File: src/rtl/serial_master_port.sv
`default_nettype none
// ============================================================================
// Module      : serial_master_port
// Description : Master-side serializer/deserializer for the single-bit serial
//               system bus. Accepts one parallel read/write request from a
//               bus-master device, shifts the address (and write data) onto
//               the bus LSB-first, and for reads assembles the slave's serial
//               reply into a parallel word.
// Ports       : clk, rstn          - clock, synchronous active-low reset
//               dvalid/dwen/daddr/dwdata - device request (dvalid && dready)
//               dready/drdata/ddone/derr - device status / read data
//               mwdata/mmode/mvalid      - serial bus outputs to the slave
//               srdata/svalid            - serial read reply from the slave
// Options     : `define MASTER_PORT_TIMEOUT_EN enables an RWAIT watchdog that
//               aborts a read after TIMEOUT_CYCLES with a derr pulse. When
//               undefined, derr is tied low and no wait counter exists.
// Revision    : 1.0 - initial release
// ============================================================================
module serial_master_port #(
  parameter int ADDR_WIDTH     = 12,
  parameter int DATA_WIDTH     = 8,
  parameter int TIMEOUT_CYCLES = 255
) (
  input  logic                  clk,
  input  logic                  rstn,
  input  logic                  dvalid,
  input  logic                  dwen,
  input  logic [ADDR_WIDTH-1:0] daddr,
  input  logic [DATA_WIDTH-1:0] dwdata,
  output logic                  dready,
  output logic [DATA_WIDTH-1:0] drdata,
  output logic                  ddone,
  output logic                  derr,
  output logic                  mwdata,
  output logic                  mmode,
  output logic                  mvalid,
  input  logic                  srdata,
  input  logic                  svalid
);

  localparam int CNT_MAX = (ADDR_WIDTH > DATA_WIDTH) ? ADDR_WIDTH : DATA_WIDTH;
  localparam int CNT_W   = $clog2(CNT_MAX + 1);

  localparam logic [CNT_W-1:0] c_ADDR_END  = CNT_W'(ADDR_WIDTH);
  localparam logic [CNT_W-1:0] c_DATA_END  = CNT_W'(DATA_WIDTH);
  localparam logic [CNT_W-1:0] c_DATA_LAST = CNT_W'(DATA_WIDTH - 1);

  localparam logic [2:0] c_IDLE  = 3'd0;
  localparam logic [2:0] c_ADDR  = 3'd1;
  localparam logic [2:0] c_WDATA = 3'd2;
  localparam logic [2:0] c_RWAIT = 3'd3;
  localparam logic [2:0] c_RDATA = 3'd4;
  localparam logic [2:0] c_DONE  = 3'd5;

  logic [2:0]            r_state, w_state_nxt;
  logic [CNT_W-1:0]      r_cnt, w_cnt_nxt;
  // Address / write-data latches are shifted right as bits go out, so the
  // next bit to drive is always at index 1 (index 0 is already on the bus).
  logic [ADDR_WIDTH-1:0] r_addr, w_addr_nxt;
  logic [DATA_WIDTH-1:0] r_wdata, w_wdata_nxt;
  // Read data shifts in from the MSB end; after DATA_WIDTH captures the first
  // received bit sits at bit 0.
  logic [DATA_WIDTH-1:0] r_rbuf, w_rbuf_nxt;
  logic                  r_dready, w_dready_nxt;
  logic [DATA_WIDTH-1:0] r_drdata, w_drdata_nxt;
  logic                  r_ddone, w_ddone_nxt;
  logic                  r_mwdata, w_mwdata_nxt;
  logic                  r_mmode, w_mmode_nxt;
  logic                  r_mvalid, w_mvalid_nxt;

`ifdef MASTER_PORT_TIMEOUT_EN
  localparam int                WAIT_W      = $clog2(TIMEOUT_CYCLES + 1);
  localparam logic [WAIT_W-1:0] c_WAIT_LAST = WAIT_W'(TIMEOUT_CYCLES - 1);

  logic [WAIT_W-1:0] r_wait, w_wait_nxt;
  logic              r_derr, w_derr_nxt;
  logic              w_timeout;

  // Fires on the TIMEOUT_CYCLES-th consecutive RWAIT cycle without svalid.
  assign w_timeout = (r_state == c_RWAIT) && !svalid && (r_wait == c_WAIT_LAST);
`endif

  // State register and registered outputs/datapath
  always_ff @(posedge clk) begin
    if (!rstn) begin
      r_state  <= c_IDLE;
      r_cnt    <= '0;
      r_addr   <= '0;
      r_wdata  <= '0;
      r_rbuf   <= '0;
      r_dready <= 1'b1;
      r_drdata <= '0;
      r_ddone  <= 1'b0;
      r_mwdata <= 1'b0;
      r_mmode  <= 1'b0;
      r_mvalid <= 1'b0;
    end else begin
      r_state  <= w_state_nxt;
      r_cnt    <= w_cnt_nxt;
      r_addr   <= w_addr_nxt;
      r_wdata  <= w_wdata_nxt;
      r_rbuf   <= w_rbuf_nxt;
      r_dready <= w_dready_nxt;
      r_drdata <= w_drdata_nxt;
      r_ddone  <= w_ddone_nxt;
      r_mwdata <= w_mwdata_nxt;
      r_mmode  <= w_mmode_nxt;
      r_mvalid <= w_mvalid_nxt;
    end
  end

`ifdef MASTER_PORT_TIMEOUT_EN
  always_ff @(posedge clk) begin
    if (!rstn) begin
      r_wait <= '0;
      r_derr <= 1'b0;
    end else begin
      r_wait <= w_wait_nxt;
      r_derr <= w_derr_nxt;
    end
  end
`endif

  // Next-state logic
  always_comb begin
    w_state_nxt = r_state;
    case (r_state)
      c_IDLE:  if (dvalid) w_state_nxt = c_ADDR;
      c_ADDR:  if (r_cnt == c_ADDR_END) w_state_nxt = r_mmode ? c_WDATA : c_RWAIT;
      c_WDATA: if (r_cnt == c_DATA_END) w_state_nxt = c_DONE;
      c_RWAIT: begin
        if (svalid) w_state_nxt = c_RDATA;
`ifdef MASTER_PORT_TIMEOUT_EN
        else if (w_timeout) w_state_nxt = c_IDLE;
`endif
      end
      c_RDATA: if (svalid && (r_cnt == c_DATA_LAST)) w_state_nxt = c_DONE;
      c_DONE:  w_state_nxt = c_IDLE;
      default: w_state_nxt = c_IDLE;
    endcase
  end

  // Output / datapath next-value logic
  always_comb begin
    w_cnt_nxt    = r_cnt;
    w_addr_nxt   = r_addr;
    w_wdata_nxt  = r_wdata;
    w_rbuf_nxt   = r_rbuf;
    w_dready_nxt = r_dready;
    w_drdata_nxt = r_drdata;
    w_ddone_nxt  = 1'b0;
    w_mwdata_nxt = r_mwdata;
    w_mmode_nxt  = r_mmode;
    w_mvalid_nxt = r_mvalid;
`ifdef MASTER_PORT_TIMEOUT_EN
    w_wait_nxt   = r_wait;
    w_derr_nxt   = 1'b0;
`endif
    case (r_state)
      c_IDLE: begin
        w_dready_nxt = 1'b1;
        if (dvalid) begin
          w_addr_nxt   = daddr;
          w_wdata_nxt  = dwdata;
          w_dready_nxt = 1'b0;
          w_mmode_nxt  = dwen;
          w_mvalid_nxt = 1'b1;
          w_mwdata_nxt = daddr[0];
          w_cnt_nxt    = CNT_W'(1);
        end
      end
      c_ADDR: begin
        if (r_cnt == c_ADDR_END) begin
          if (r_mmode) begin
            w_mwdata_nxt = r_wdata[0];
            w_cnt_nxt    = CNT_W'(1);
          end else begin
            w_mvalid_nxt = 1'b0;
            w_mwdata_nxt = 1'b0;
            w_cnt_nxt    = '0;
`ifdef MASTER_PORT_TIMEOUT_EN
            w_wait_nxt   = '0;
`endif
          end
        end else begin
          w_mwdata_nxt = r_addr[1];
          w_addr_nxt   = r_addr >> 1;
          w_cnt_nxt    = r_cnt + 1'b1;
        end
      end
      c_WDATA: begin
        if (r_cnt == c_DATA_END) begin
          w_mvalid_nxt = 1'b0;
          w_mwdata_nxt = 1'b0;
          w_ddone_nxt  = 1'b1;
          w_cnt_nxt    = '0;
        end else begin
          w_mwdata_nxt = r_wdata[1];
          w_wdata_nxt  = r_wdata >> 1;
          w_cnt_nxt    = r_cnt + 1'b1;
        end
      end
      c_RWAIT: begin
        if (svalid) begin
          w_rbuf_nxt = {srdata, r_rbuf[DATA_WIDTH-1:1]};
          w_cnt_nxt  = CNT_W'(1);
        end
`ifdef MASTER_PORT_TIMEOUT_EN
        else if (w_timeout) begin
          w_derr_nxt   = 1'b1;
          w_dready_nxt = 1'b1;
          w_mmode_nxt  = 1'b0;
          w_cnt_nxt    = '0;
        end else begin
          w_wait_nxt = r_wait + 1'b1;
        end
`endif
      end
      c_RDATA: begin
        if (svalid) begin
          w_rbuf_nxt = {srdata, r_rbuf[DATA_WIDTH-1:1]};
          if (r_cnt == c_DATA_LAST) begin
            w_drdata_nxt = {srdata, r_rbuf[DATA_WIDTH-1:1]};
            w_ddone_nxt  = 1'b1;
            w_cnt_nxt    = '0;
          end else begin
            w_cnt_nxt = r_cnt + 1'b1;
          end
        end
      end
      c_DONE: begin
        // Leaving DONE gives the bus a second mvalid-low cycle before the
        // next request can be accepted in IDLE.
        w_dready_nxt = 1'b1;
        w_mmode_nxt  = 1'b0;
        w_cnt_nxt    = '0;
      end
      default: begin
        w_dready_nxt = 1'b1;
        w_mvalid_nxt = 1'b0;
        w_mmode_nxt  = 1'b0;
        w_cnt_nxt    = '0;
      end
    endcase
  end

  assign dready = r_dready;
  assign drdata = r_drdata;
  assign ddone  = r_ddone;
  assign mwdata = r_mwdata;
  assign mmode  = r_mmode;
  assign mvalid = r_mvalid;
`ifdef MASTER_PORT_TIMEOUT_EN
  assign derr   = r_derr;
`else
  assign derr   = 1'b0;
`endif

endmodule
`default_nettype wire

File: config.mk
export PLATFORM = asap7
export DESIGN_NAME = serial_master_port
export DESIGN_NICKNAME = d
export VERILOG_FILES = /design/src/rtl/serial_master_port.sv
export SDC_FILE = /design/constraint.sdc
export NUM_CORES = 1
export LEC_CHECK = 0
export ABC_AREA = 1
export BUFFER_PORTS_ARGS = -buffer_cell BUFx2_ASAP7_75t_R
export CAP_MARGIN = 20
export CORE_MARGIN = 1.2
export CORE_UTILIZATION = 30
export CORNER = TC
export CTS_CLUSTER_SIZE = 14
export DETAILED_ROUTE_END_ITERATION = 10
export GPL_ROUTABILITY_DRIVEN = 0
export PLACE_DENSITY_LB_ADDON = 0.15
export SYNTH_ARGS = -nofsm -noshare
export SYNTH_HDL_FRONTEND = slang
export SYNTH_SLANG_ARGS = --single-unit
File: constraint.sdc
# times in ps, capacitances in fF
create_clock -name clk -period 740 [get_ports clk]
set_input_delay 37 -clock clk [delete_from_list [all_inputs] [get_ports clk]]
set_output_delay 37 -clock clk [all_outputs]
set_load 3 [all_outputs]
File: asap7_excerpts/config.mk
# From asap7/config.mk (excerpt)
# A value set with ?= is a default, which the design's own settings replace.
export DONT_USE_CELLS          = *x1p*_ASAP7* *xp*_ASAP7*
export DONT_USE_CELLS          += SDF* ICG*
export IO_PLACER_H             ?= M4
export IO_PLACER_V             ?= M5
export PLACE_DENSITY ?= 0.60
export MIN_ROUTING_LAYER       ?= M2
export MIN_CLK_ROUTING_LAYER   ?= M4
export MAX_ROUTING_LAYER       ?= M7
File: asap7_excerpts/tech.lef
# From asap7/lef/asap7_tech_1x_201209.lef (excerpt)
LAYER M1
  TYPE ROUTING ;
  DIRECTION VERTICAL ;
  PITCH 0.036 ;
  WIDTH 0.018 ;
END M1
LAYER M2
  TYPE ROUTING ;
  DIRECTION HORIZONTAL ;
  WIDTH 0.018 ;
  PITCH 0.045 0.036 ;
END M2
LAYER M3
  TYPE ROUTING ;
  DIRECTION VERTICAL ;
  PITCH 0.036 ;
  WIDTH 0.018 ;
END M3
LAYER M4
  TYPE ROUTING ;
  DIRECTION HORIZONTAL ;
  PITCH 0.048 ;
  WIDTH 0.024 ;
END M4
LAYER M5
  TYPE ROUTING ;
  DIRECTION VERTICAL ;
  PITCH 0.048 ;
  WIDTH 0.024 ;
END M5
LAYER M6
  TYPE ROUTING ;
  DIRECTION HORIZONTAL ;
  PITCH 0.064 ;
  WIDTH 0.032 ;
END M6
LAYER M7
  TYPE ROUTING ;
  DIRECTION VERTICAL ;
  PITCH 0.064 ;
  WIDTH 0.032 ;
  TYPE ROUTING ;
  DIRECTION VERTICAL ;
END M7
# From asap7/lef/asap7sc7p5t_28_R_1x_220121a.lef (excerpt)
SITE asap7sc7p5t
  CLASS CORE ;
  SIZE 0.054 BY 0.270 ;
END asap7sc7p5t
File: asap7_excerpts/setRC.tcl
# From asap7/setRC.tcl (excerpt)
# Resistance in kohm and capacitance in fF, per um of wire. Final timing uses extracted values instead.
set_layer_rc -layer M2 -resistance 4.62311E-02 -capacitance 1.84542E-01
set_layer_rc -layer M3 -resistance 3.63251E-02 -capacitance 1.53955E-01
set_layer_rc -layer M4 -resistance 2.03083E-02 -capacitance 1.89434E-01
set_layer_rc -layer M5 -resistance 1.93005E-02 -capacitance 1.71593E-01
set_layer_rc -layer M6 -resistance 1.18619E-02 -capacitance 1.76146E-01
set_layer_rc -layer M7 -resistance 1.25311E-02 -capacitance 1.47030E-01
set_wire_rc -signal -resistance 3.23151E-02 -capacitance 1.73323E-01
set_wire_rc -clock -resistance 5.13971E-02 -capacitance 1.44549E-01
File: asap7_excerpts/cells.lib
/* An excerpt, not the whole library; the values are those that the flow read. It holds, for a
   selection of cell families, the type with the most instances after synthesis of the first run. It
   also covers part of the worst setup path after synthesis of the first run. Delay tables are given
   for some arcs of that path, cut to the rows and columns near its slews and loads. All files have
   the units and conditions of the first. Other cells, attributes and tables are omitted. */
/* asap7/lib/NLDM/asap7sc7p5t_AO_RVT_TT_nldm_211120.lib.gz */
library (asap7sc7p5t_AO_RVT_TT_nldm_211120) {
  delay_model : table_lookup;
  capacitive_load_unit (1,ff);
  leakage_power_unit : "1pW";
  time_unit : "1ps";
  voltage_unit : "1V";
  input_threshold_pct_fall : 50;
  input_threshold_pct_rise : 50;
  nom_temperature : 25;
  nom_voltage : 0.7;
  output_threshold_pct_fall : 50;
  output_threshold_pct_rise : 50;
  slew_lower_threshold_pct_fall : 10;
  slew_lower_threshold_pct_rise : 10;
  slew_upper_threshold_pct_fall : 90;
  slew_upper_threshold_pct_rise : 90;
  operating_conditions (PVT_0P7V_25C) {
    process : 1;
    temperature : 25;
    voltage : 0.7;
  }
  lu_table_template (delay_template_7x7_x1) {
    variable_1 : input_net_transition;
    variable_2 : total_output_net_capacitance;
  }
  cell (AOI21x1_ASAP7_75t_R) {
    area : 0.11664;
    pin (Y) {
      direction : output;
      function : "(!A1 * !B) + (!A2 * !B)";
      timing () {
        related_pin : "A2";
        timing_sense : negative_unate;
        timing_type : combinational;
        cell_fall (delay_template_7x7_x1) {
          index_1 ("40, 80");
          index_2 ("1.44, 2.88, 5.76, 11.52");
          values ( \
            "16.7794, 21.8327, 30.7354, 47.1422", \
            "21.5903, 27.9274, 38.5339, 56.5924" \
          );
        }
      }
    }
    pin (A1) {
      direction : input;
      capacitance : 1.11252;
    }
    pin (A2) {
      direction : input;
      capacitance : 0.963289;
    }
    pin (B) {
      direction : input;
      capacitance : 1.13437;
    }
  }
}
/* asap7/lib/NLDM/asap7sc7p5t_INVBUF_RVT_TT_nldm_220122.lib.gz */
library (asap7sc7p5t_INVBUF_RVT_TT_nldm_211120) {
  lu_table_template (delay_template_7x7_x1) {
    variable_1 : input_net_transition;
    variable_2 : total_output_net_capacitance;
  }
  cell (BUFx6f_ASAP7_75t_R) {
    area : 0.1458;
    pin (Y) {
      direction : output;
      function : "A";
      timing () {
        related_pin : "A";
        timing_sense : positive_unate;
        timing_type : combinational;
        cell_fall (delay_template_7x7_x1) {
          index_1 ("10, 20");
          index_2 ("5.76, 11.52, 23.04");
          values ( \
            "19.9362, 23.7036, 30.4251", \
            "23.4789, 27.2467, 33.9522" \
          );
        }
      }
    }
    pin (A) {
      direction : input;
      capacitance : 1.20287;
    }
  }
  cell (INVx1_ASAP7_75t_R) {
    area : 0.04374;
    leakage_power () {
      value : 51.1588;
    }
    pin (Y) {
      direction : output;
      function : "!A";
    }
    pin (A) {
      direction : input;
      capacitance : 0.619928;
    }
  }
  cell (INVx5_ASAP7_75t_R) {
    area : 0.10206;
    pin (Y) {
      direction : output;
      function : "!A";
      timing () {
        related_pin : "A";
        timing_sense : negative_unate;
        timing_type : combinational;
        cell_fall (delay_template_7x7_x1) {
          index_1 ("80, 160");
          index_2 ("2.88, 5.76");
          values ( \
            "15.1485, 20.7386", \
            "19.4751, 27.2404" \
          );
        }
      }
    }
    pin (A) {
      direction : input;
      capacitance : 2.90749;
    }
  }
}
/* asap7/lib/NLDM/asap7sc7p5t_OA_RVT_TT_nldm_211120.lib.gz */
library (asap7sc7p5t_OA_RVT_TT_nldm_211120) {
  lu_table_template (delay_template_7x7_x1) {
    variable_1 : input_net_transition;
    variable_2 : total_output_net_capacitance;
  }
  cell (OAI21x1_ASAP7_75t_R) {
    area : 0.11664;
    pin (Y) {
      direction : output;
      function : "(!A1 * !A2) + (!B)";
      timing () {
        related_pin : "A2";
        timing_sense : negative_unate;
        timing_type : combinational;
        cell_rise (delay_template_7x7_x1) {
          index_1 ("5, 10, 20, 40");
          index_2 ("0.72, 1.44");
          values ( \
            "10.3322, 13.1683", \
            "11.6909, 14.5349", \
            "14.1583, 17.2087", \
            "17.7709, 21.4119" \
          );
        }
      }
    }
    pin (A1) {
      direction : input;
      capacitance : 1.1124;
    }
    pin (A2) {
      direction : input;
      capacitance : 0.952497;
    }
    pin (B) {
      direction : input;
      capacitance : 1.25069;
    }
  }
}
/* asap7/lib/NLDM/asap7sc7p5t_SEQ_RVT_TT_nldm_220123.lib */
library (asap7sc7p5t_SEQ_RVT_TT_nldm_220123) {
  lu_table_template (delay_template_7x7) {
    variable_1 : input_net_transition;
    variable_2 : total_output_net_capacitance;
  }
  cell (DFFHQNx1_ASAP7_75t_R) {
    area : 0.2916;
    leakage_power () {
      value : 229.737;
    }
    pin (QN) {
      direction : output;
      function : "IQN";
      timing () {
        related_pin : "CLK";
        timing_sense : non_unate;
        timing_type : rising_edge;
        cell_rise (delay_template_7x7) {
          index_1 ("5, 10");
          index_2 ("2.88, 5.76, 11.52, 23.04");
          values ( \
            "59.6949, 73.0025, 96.6372, 142.289", \
            "61.4278, 74.7336, 98.3684, 144.016" \
          );
        }
      }
    }
    pin (CLK) {
      direction : input;
      capacitance : 0.474736;
    }
    pin (D) {
      direction : input;
      capacitance : 0.558822;
    }
    ff (IQN,IQNN) {
      clocked_on : "CLK";
      next_state : "!D";
    }
  }
}
/* asap7/lib/NLDM/asap7sc7p5t_SIMPLE_RVT_TT_nldm_211120.lib.gz */
library (asap7sc7p5t_SIMPLE_RVT_TT_nldm_211120) {
  lu_table_template (delay_template_7x7_x1) {
    variable_1 : input_net_transition;
    variable_2 : total_output_net_capacitance;
  }
  cell (NAND2x1_ASAP7_75t_R) {
    area : 0.08748;
    leakage_power () {
      value : 91.2355;
    }
    pin (Y) {
      direction : output;
      function : "(!A) + (!B)";
    }
    pin (A) {
      direction : input;
      capacitance : 0.990183;
    }
    pin (B) {
      direction : input;
      capacitance : 0.990331;
    }
  }
  cell (OR3x1_ASAP7_75t_R) {
    area : 0.08748;
    pin (Y) {
      direction : output;
      function : "(A) + (B) + (C)";
      timing () {
        related_pin : "A";
        timing_sense : positive_unate;
        timing_type : combinational;
        cell_fall (delay_template_7x7_x1) {
          index_1 ("10, 20, 40, 80");
          index_2 ("0.72, 1.44, 2.88");
          values ( \
            "26.7856, 30.3813, 36.3023", \
            "29.6559, 33.2429, 39.1567", \
            "35.1281, 38.7962, 44.7739", \
            "43.2963, 47.0516, 53.1983" \
          );
        }
      }
    }
    pin (A) {
      direction : input;
      capacitance : 0.591509;
    }
    pin (B) {
      direction : input;
      capacitance : 0.553062;
    }
    pin (C) {
      direction : input;
      capacitance : 0.553348;
    }
  }
}
# Use of the excerpt's cells after synthesis of the first run
[synth_cell_usage]
columns = ["cell", "n", "area_um2"]
rows = [
  ["DFFHQNx1", 46, 13.414],
  ["NAND2x1", 36, 3.149],
  ["INVx1", 29, 1.268],
  ["AOI21x1", 22, 2.566],
  ["OAI21x1", 10, 1.166],
  ["OR3x1", 5, 0.437],
  ["BUFx6f", 3, 0.437],
  ["INVx5", 1, 0.102],
  ["types not in the excerpt (16)", 140, 15.236],
  ["total", 292, 37.777],
]

# Worst setup path after synthesis of the first run, arc by arc
# Ideal clock, no wire load.
[synth_path_start]
path_type = "reg-to-reg"
launch_clock_arrival_ps = 0.0
[synth_arcs]
columns = ["cell", "arc", "edge_in_out", "input_slew_ps", "load_cap_fF", "cell_delay_ps", "t_out_ps"]
rows = [
  ["DFFHQNx1", "CLK->QN", "rise->rise", 0.0, 8.27, 81.6, 81.6],
  ["INVx5", "A->Y", "rise->fall", 81.5, 5.62, 20.6, 102.2],
  ["OR3x1", "A->Y", "fall->fall", 24.0, 1.20, 33.2, 135.3],
  ["BUFx6f", "A->Y", "fall->fall", 15.4, 8.16, 23.4, 158.8],
  ["NAND2x2", "B->Y", "fall->rise", 14.0, 8.46, 26.1, 184.8],
  ["AOI21x1", "A2->Y", "rise->fall", 46.9, 4.06, 26.6, 211.5],
  ["INVx2", "A->Y", "fall->rise", 35.0, 1.11, 12.8, 224.3],
  ["OAI21x1", "A1->Y", "rise->fall", 14.1, 1.97, 13.4, 237.7],
  ["OAI21x1", "A2->Y", "fall->rise", 18.8, 0.56, 13.2, 250.9],
]
[synth_path_end]
t_arrival_ps = 250.9
required_time_ps = 718.8
slack_ps = 468.0

==> run metrics, run 1 <==
Worst-Margin Slew 202 ps; Final ANT Viol Nets 0; Die X 13.6 um; Worst VDD drop 2.77 mV; sequential area share after synthesis 0.355; area growth from synthesis to layout 12.5%; largest net degree at the start of global routing 40; Initial Utilization 0.305; routed vias 2434; DIE AREA 186 um^2; largest family of logic cells by synthesized area compound AO/OA/AOI/OAI gates; fill count 605; Port Buffers 38; simple-gate area share of the yosys netlist 0.254; Logic pwr share 0.494; Max Fclk 2510 MHz; crit start category flop; ordered cell list for the critical path NAND3x2 > INVx1 > NAND2x1 > NAND2x1 > OA21x2 > NOR2x1; Post-CTS Resized 0; Final Slew Violations 0; max incr delay on CP 89 ps; final hold vios 0; Area contributors post-synth DFFHQNx1 36%, AOI211x1 11%, NAND2x1 8.3%; Min Clock Period, post-route 398 ps; Placeable Area 124 um^2; fraction of registers with async set/reset 0; setup bufs post-CTS 0; number of detailed-route iterations in the first pass 2; WL/cell 1.71 um; status finished, final reports clean; DP Wirelength 507 um; CTS Root Cell BUFx4; syn_area_per_cell 0.129 um^2; net load switching power 0.142 mW; adder-cell share of the synthesized area 0; P_int 0.193 mW; Global Route Usage Sum 0.0484; clock sink count 46; Yosys warnings 1; fin area 42.5 um^2; top_reg_cell synth DFFHQNx1; cell count after synthesis 292; H-tree depth 2; Starting DRT DRC Count 18; top-level I/O count 40; Worst-Skew Late Latency 60 ps; Worst EP required 786 ps; max-cap violations 0; final WL 693 um; Rows 41; CTS tree done; CTS Buf Count 5; CP Class reg2reg; most common cell in the synthesized netlist DFFHQNx1; Reg clk slew, reported paths 28 ps; crit-path most repeated cell NAND2x1; Pwr Total 0.335 mW; # hold bufs at CTS 1; reported leakage power 32.6 nW; Commonest cells post-synth 46 x DFFHQNx1, 36 x NAND2x1, 29 x INVx1; unrepaired setup endpoints after global routing no; Post-Syn Area 37.8 um^2; WP data arrival 443 ps; gr ovfl total 0; clock share of power 0.139; flops & latches, synth 46; Power Dens Cells 7880 mW/mm^2; Hold Path Class in2reg; die height 13.6 um; critical-path maximum fanout 25; xor/xnor share of the synthesized area 0; Reg power frac 0.367; cell taking the most area after synthesis DFFHQNx1; area share of the largest cell type after synthesis 0.355; Sw Ratio 0.424; synthesized net count 318; Yosys cell types 24; vias in the first global route 2349; # diodes 0; first-pass GRT wire length 1130 um; ratio of cells with drive above 1 in the final layout 0.282; CP max-delay cell DFFHQNx1; DP Area 41.5 um^2; period utilization 0.538; Layout Nets 348; Crit. End Element flop; Residual DRC 0; setup TNS 0 ps; Final Core Density 0.344; Vias/cell 6.01; maximum buffer depth of the clock tree 2; setup violators final 0; WHS 2.11 ps; Clock Skew 3.50 ps; max_slew headroom 0.369; Compound-Gate Fraction of Synth Area 0.308
-- power groups by stage --
stage	Clock, mW	Sequential (mW)	Combinational [mW]
final	0.0464	0.123	0.165
after detailed placement	0	0.127	0.167
after global placement	0	0.127	0.167
after CTS	0.0478	0.123	0.167
after floorplan	0	0.124	0.155
after global routing	0.0500	0.124	0.176
-- final timing paths --
check	startpoint	endpoint	slack, ps	depth (start not counted)
hold / removal	rstn	dready$_SDFFE_PN1N_	2	2
hold reg to reg	drdata[6]$_SDFFE_PN0P_	drdata[6]$_SDFFE_PN0P_	52	1
setup reg to reg	r_state[1]$_SDFFE_PN0P_	r_addr[11]$_SDFFE_PN0P_	342	6
setup / recovery	r_state[1]$_SDFFE_PN0P_	r_addr[11]$_SDFFE_PN0P_	342	6
-- metrics by stage --
step | setup WS, ps | std cells
2_1_floorplan | 468 | 292
3_3_place_gp | 347 | 396
3_5_place_dp | 344 | 396
4_1_cts | 340 | 405
5_1_grt | 323 | 405
6_report | 342 | 405
-- area by class of cell --
cell class | count | area [um^2] | area share
Clock buffer | 6 | 0.714 | 0.0168
Clock inverter | 2 | 0.190 | 0.00446
Inverter | 35 | 1.71 | 0.0401
Multi-Input combinational cell | 194 | 21.2 | 0.499
Sequential cell | 46 | 13.4 | 0.316
Tap cell | 82 | 2.39 | 0.0562
Tie cell | 1 | 0.0437 | 0.00103
Timing Repair Buffer | 39 | 2.84 | 0.0669
-- registers in the layout, summed over array words and instances (netlist names), 3 cells and up --
| signal | count |
|---|---|
| r_addr | 11 |
| r_state | 3 |
| r_rbuf | 7 |
| r_cnt | 4 |
| drdata | 8 |
| r_wdata | 8 |
-- worst max-delay path: cells and delay by family, from the launching register on --
| kind | cells | cell delay [ps] |
|---|---|---|
| AOI/OAI and AO/OA | 1 | 40 |
| buffers and inverters | 1 | 35 |
| DFF | 1 | 89 |
| and+or+nand+nor | 4 | 213 |
-- layer usage --
layer | global-route usage | vias up | wire length (um)
M5 | 0.0167 | 0 | 26
M3 | 0.0884 | 86 | 309
M1 | - | 1036 | -
M2 | 0.110 | 1288 | 307
M7 | 0 | - | 0
M4 | 0.0228 | 24 | 50
M6 | 0 | 0 | 0
-- logic make-up after synthesis --
kind of cell	after synthesis
simple gates	99
compound gates	95
other cells	1
flops	46
buf+inv	51
-- placed cells by master (no fill, tap or decap), types with 4 or more instances in the layout --
| master | netlist | final |
|---|---|---|
| AND2x2 | 4 | 4 |
| NAND2x2 | 5 | 5 |
| OR3x1 | 5 | 5 |
| AOI21x1 | 22 | 22 |
| BUFx2 | 11 | 39 |
| OA21x2 | 25 | 25 |
| AND3x1 | 24 | 24 |
| BUFx4 | 0 | 5 |
| DFFHQNx1 | 46 | 46 |
| OAI21x1 | 10 | 10 |
| AO21x1 | 15 | 15 |
| AOI211x1 | 23 | 23 |
| INVx2 | 4 | 5 |
| NOR2x1 | 19 | 19 |
| NAND2x1 | 36 | 36 |
| INVx1 | 29 | 28 |
No activity file was read; power rests on OpenSTA's default activity.
==> inputs of run 2 (changes only) <==
clock period = 325 ps   (was 740 ps; I/O delays follow)
==> run 2 against run 1 <==
Die area unchanged. Maximum frequency increased by 37%. Sequential cell count unchanged. Setup slack got worse by 310 ps. Wire length increased by 3.3%. Clock power increased by 140%. Cell count increased by 6.9%. Largest power group unchanged.
==> run metrics, run 2 (synthesis gave the netlist of run 1 again) <==
H-tree depth 2 (unchanged); highest metal used M5; Die X 13.6 um (unchanged); CP max-delay cell DFFHQNx1; Starting DRT DRC Count 18 (unchanged); fill count 620 (+2.5%); DP Wirelength 543 um (+6.9%); Reg clk slew, reported paths 27 ps (about the same); Largest register FFs 11 (unchanged); clock sink count 46 (unchanged); first-pass GRT wire length 1190 um (+5.5%); final hold vios 0 (unchanged); Initial Utilization 0.305 (unchanged); number of detailed-route iterations in the first pass 2 (unchanged); Final ANT Viol Nets 0 (unchanged); critical-path maximum fanout 8 (-68%); maximum buffer depth of the clock tree 2 (unchanged); ratio of cells with drive above 1 in the final layout 0.339 (+0.0573); Max Fclk 3440 MHz (+37%); Worst EP required 368 ps (-417 ps); commonest non-fill, non-tap cell in the layout BUFx2; period utilization 0.894 (+0.356); Placeable Area 124 um^2 (unchanged); CTS Buf Count 5 (unchanged); setup bufs post-CTS 0 (unchanged); Biggest register r_addr; M4 Wirelength 46 um (-8.0%); CTS Root Cell BUFx4; max_slew headroom 0.511 (+0.143); top-level I/O count 40 (unchanged); max-cap violations 0 (unchanged); routed wl M3 347 um (+12%); most frequent cells in the layout 57 x BUFx2, 46 x DFFHQNx1, 36 x NAND2x1; CP Class reg2reg; Residual DRC 0 (unchanged); Clock Skew 3.43 ps (-0.0660 ps); Rows 41 (unchanged); crit start category flop; Port Buffers 38 (unchanged); Global Route Usage Sum 0.0507 (+0.00228); gr ovfl total 0 (unchanged); DP Area 42.6 um^2 (+2.5%); unrepaired setup endpoints after global routing no; WP data arrival 334 ps (-110 ps); max incr delay on CP 81 ps (-7 ps); Final Slew Violations 0 (unchanged); Vias/cell 5.89 (-1.9%); routed vias 2552 (+4.8%); Power Dens Cells 17700 mW/mm^2 (+130%); # diodes 0 (unchanged); status finished, final reports clean; WL/cell 1.65 um (-3.4%); area growth from synthesis to layout 19.0%; DIE AREA 186 um^2 (unchanged); Layout Nets 376 (+8.0%); vias in the first global route 2568 (+9.3%); M2 wire length 300 um (-2.3%); final WL 716 um (+3.3%); Buf+Inv Stages, Crit Path 3 (+2); largest net degree at the start of global routing 32 (-20%); Worst VDD drop 4.62 mV (+67%); ordered cell list for the critical path INVx4 > OR3x1 > BUFx3 > AO21x1 > INVx1 > OAI21x1 > AOI21x1; fin area 45.0 um^2 (+5.8%); Hold Path Class in2reg; die height 13.6 um (unchanged); setup violators final 0 (unchanged); crit-path leading delay family flip-flops; Min Clock Period, post-route 290 ps (-108 ps); Worst-Margin Slew 156 ps (-45.7 ps); setup TNS 0 ps (unchanged); Crit. End Element flop; Worst-Skew Late Latency 59 ps (about the same); Pwr Total 0.798 mW (+140%); CTS tree done; reported leakage power 35.8 nW (+9.9%)
-- run 2: stage by stage --
step	worst slack [ps]	hold WS (ps)	instances	util
detailed placement	38.0	46.5	406	0.344
floorplan	53.0	22.2	292	-
global route	22.9	0.0465	433	0.363
finish	34.6	0.650	433	0.363
CTS	35.1	0.00773	432	0.363
global placement	40.7	45.8	406	0.344
-- run 2: metal layers --
metal  up-vias  GRT usage
M6           0          0
M7           -          0
M4          23     0.0198
M5           0     0.0155
M3          83      0.104
M1        1090          -
M2        1356      0.108
-- run 2: area by class of cell --
type	instances	area, um^2	area share
inverters	35	1.71	0.0379
well taps	82	2.39	0.0532
multi-input cells	194	21.2	0.472
repair buffers	67	5.21	0.116
clock buffers	7	0.919	0.0204
flip-flops and latches	46	13.4	0.298
tie cells	1	0.0437	0.000973
clock inverters	1	0.0729	0.00162
-- run 2: where the power goes --
part | switching (mW) | leakage (nW) | internal [mW] | total, mW
Combinational | 0.235 | 24.2 | 0.170 | 0.405
Clock | 0.0577 | 1.29 | 0.0550 | 0.113
Sequential | 0.0328 | 10.3 | 0.247 | 0.280
-- run 2: worst paths after layout --
| kind | start | cells past startpoint | slack, ps | end |
|---|---|---|---|---|
| worst max-delay path | r_state[0]$_SDFFE_PN0P_ | 7 | 35 | r_state[1]$_SDFFE_PN0P_ |
| worst min-delay path | dwdata[6] | 4 | 0.7 | r_wdata[6]$_SDFFE_PN0P_ |
| worst max register to register | r_state[0]$_SDFFE_PN0P_ | 7 | 35 | r_state[1]$_SDFFE_PN0P_ |
| worst min register to register | drdata[2]$_SDFFE_PN0P_ | 1 | 52 | drdata[2]$_SDFFE_PN0P_ |
-- run 2: tightest hold or removal path: stages --
cell and delay [ps]:
BUFx2 15, NAND2x1 10, OA21x2 18, AOI211x1 15
-- run 2: timing repair --
action,4_1_cts,5_1_grt
hold endpoints to repair,21,1
resized for setup,0,0
hold buffers,18,1
==> inputs of run 3 (changes only) <==
==> constraint.sdc (replaced) <==
# times in ps, capacitances in fF
create_clock -name clk -period 325 [get_ports clk]
set_input_delay 65 -clock clk [delete_from_list [all_inputs] [get_ports clk]]
set_output_delay 65 -clock clk [all_outputs]
set_load 3 [all_outputs]
==> run 3 against run 2 <==
Wire length rose by 0.28%. First-iteration DRC count rose by 130%. Via count fell by 2.0%. Global-route usage fell by 0.056 points. Highest routed layer unchanged. Clock skew rose by 0.23 ps. Non-clock buffer count fell by 19. Clock power fell by 8%. Combinational power fell by 2%. Critical path depth did not move. Cell count fell by 4.4%.
==> run metrics, run 3 (synthesis gave the netlist of run 1 again) <==
setup bufs post-CTS 0 (unchanged); Placeable Area 124 um^2 (unchanged); WL/cell 1.73 um (+4.9%); fin area 43.4 um^2 (-3.4%); Port Buffers 38 (unchanged); Post-CTS Resized 0 (unchanged); Die X 13.6 um (unchanged); Biggest register r_addr; Max Fclk 3390 MHz (-1.7%); Power Dens Cells 18000 mW/mm^2 (+1.4%); Worst-Skew Late Latency 58 ps (about the same); status finished, final reports clean; Layout Nets 357 (-5.1%); Rows 41 (unchanged); Worst EP required 370 ps (about the same); largest net degree at the start of global routing 25 (-22%); ratio of cells with drive above 1 in the final layout 0.301 (-0.0378); CTS Root Cell BUFx4; M4 Wirelength 45 um (-2.2%); reported leakage power 34.1 nW (-4.7%); Vias/cell 6.04 (+2.5%); Worst VDD drop 5.43 mV (+17%); DP Area 42.5 um^2 (-0.14%); Final Slew Violations 0 (unchanged); Hold Path Class in2reg; WP data arrival 340 ps (+6 ps); maximum buffer depth of the clock tree 2 (unchanged); WHS 30.9 ps (+30.2 ps); RR Startpoint r_state[1]$_SDFFE_PN0P_; CP Class reg2reg; clock sink count 46 (unchanged); H-tree depth 2 (unchanged); # hold bufs at CTS 0 (-18); critical-path maximum fanout 10 (+2); Worst-Margin Slew 108 ps (-48.4 ps); Clock Skew 3.67 ps (+0.234 ps); most frequent cells in the layout 46 x DFFHQNx1, 39 x BUFx2, 36 x NAND2x1; r2r worst-path depth 7 (unchanged); routed vias 2502 (-2.0%); Min Clock Period, post-route 295 ps (+4.89 ps); routed wl M3 354 um (+2.0%); max_slew headroom 0.662 (+0.151); Min-Delay Path Depth 3 (-1); CTS tree done; Final Core Density 0.351 (-0.0124); Largest register FFs 11 (unchanged); setup violators final 0 (unchanged); dpl ws 31.1 ps (-6.90 ps); gr ovfl total 0 (unchanged); Crit. End Element flop; commonest non-fill, non-tap cell in the layout DFFHQNx1; M2 wire length 294 um (-2.0%); final hold vios 0 (unchanged); first-pass GRT wire length 1170 um (-1.4%); highest metal used M5; # diodes 0 (unchanged); top-level I/O count 40 (unchanged); number of detailed-route iterations in the first pass 2 (unchanged); max-cap violations 0 (unchanged); Final ANT Viol Nets 0 (unchanged); CP startpoint r_state[1]$_SDFFE_PN0P_; Residual DRC 0 (unchanged); setup TNS 0 ps (unchanged); fin worst setup slack 29.7 ps (-4.89 ps); period utilization 0.909 (+0.0151); DP Wirelength 547 um (+0.81%); CTS Buf Count 5 (unchanged); unrepaired setup endpoints after global routing no; fill count 644 (+3.9%); area growth from synthesis to layout 15.0%; Reg clk slew, reported paths 26 ps (about the same); DIE AREA 186 um^2 (unchanged); Initial Utilization 0.305 (unchanged); hold_sp srdata; crit start category flop; Global Route Usage Sum 0.0501 (-0.000563); vias in the first global route 2462 (-4.1%); Starting DRT DRC Count 42 (+24); die height 13.6 um (unchanged); final WL 718 um (+0.28%)
## run 3: cell count changes in the layout (fill, tap and decap cells not counted), sizes merged
cell	before	now
BUF	74	56
INV	36	35
## run 3: metrics by stage
stage | power, mW | cells
final | 0.782 | 414
after detailed placement | 0.690 | 406
after CTS | 0.790 | 414
after global routing | 0.817 | 414
after floorplan | 0.636 | 292
after global placement | 0.693 | 406
## run 3: worst paths after layout
| kind | to | slack (ps) |
|---|---|---|
| worst max register to register | r_cnt[3]$_SDFFE_PN0P_ | 30 |
| worst min-delay path | drdata[7]$_SDFFE_PN0P_ | 31 |
| worst max-delay path | r_cnt[3]$_SDFFE_PN0P_ | 30 |
| worst min register to register | drdata[4]$_SDFFE_PN0P_ | 52 |
## run 3: routing by layer
layer / vias to the layer above / GRT usage
M1: 1052 / -
M2: 1348 / 0.105
M3: 80 / 0.103
M4: 22 / 0.0198
M5: 0 / 0.0162
M6: 0 / 0
M7: - / 0
## run 3: cell type report
type / count / area [um^2] / share of cell area
tie cells: 1 / 0.0437 / 0.00101
multi-input cells: 194 / 21.2 / 0.488
flip-flops and latches: 46 / 13.4 / 0.309
clock buffers: 8 / 0.904 / 0.0208
repair buffers: 48 / 3.76 / 0.0866
inverters: 35 / 1.71 / 0.0393
well taps: 82 / 2.39 / 0.0551
## run 3: report_power, final
group | internal, mW | switching, mW
clock network | 0.0494 | 0.0544
logic | 0.164 | 0.234
registers | 0.247 | 0.0327
total | 0.461 | 0.321
## run 3: critical path, stage by stage, from the launching register on
cell	delay [ps]
DFFHQNx1	92
INVx5	22
OR3x1	51
NAND2x2	40
AOI21x1	29
INVx2	14
OAI21x1	14
OAI21x1	16
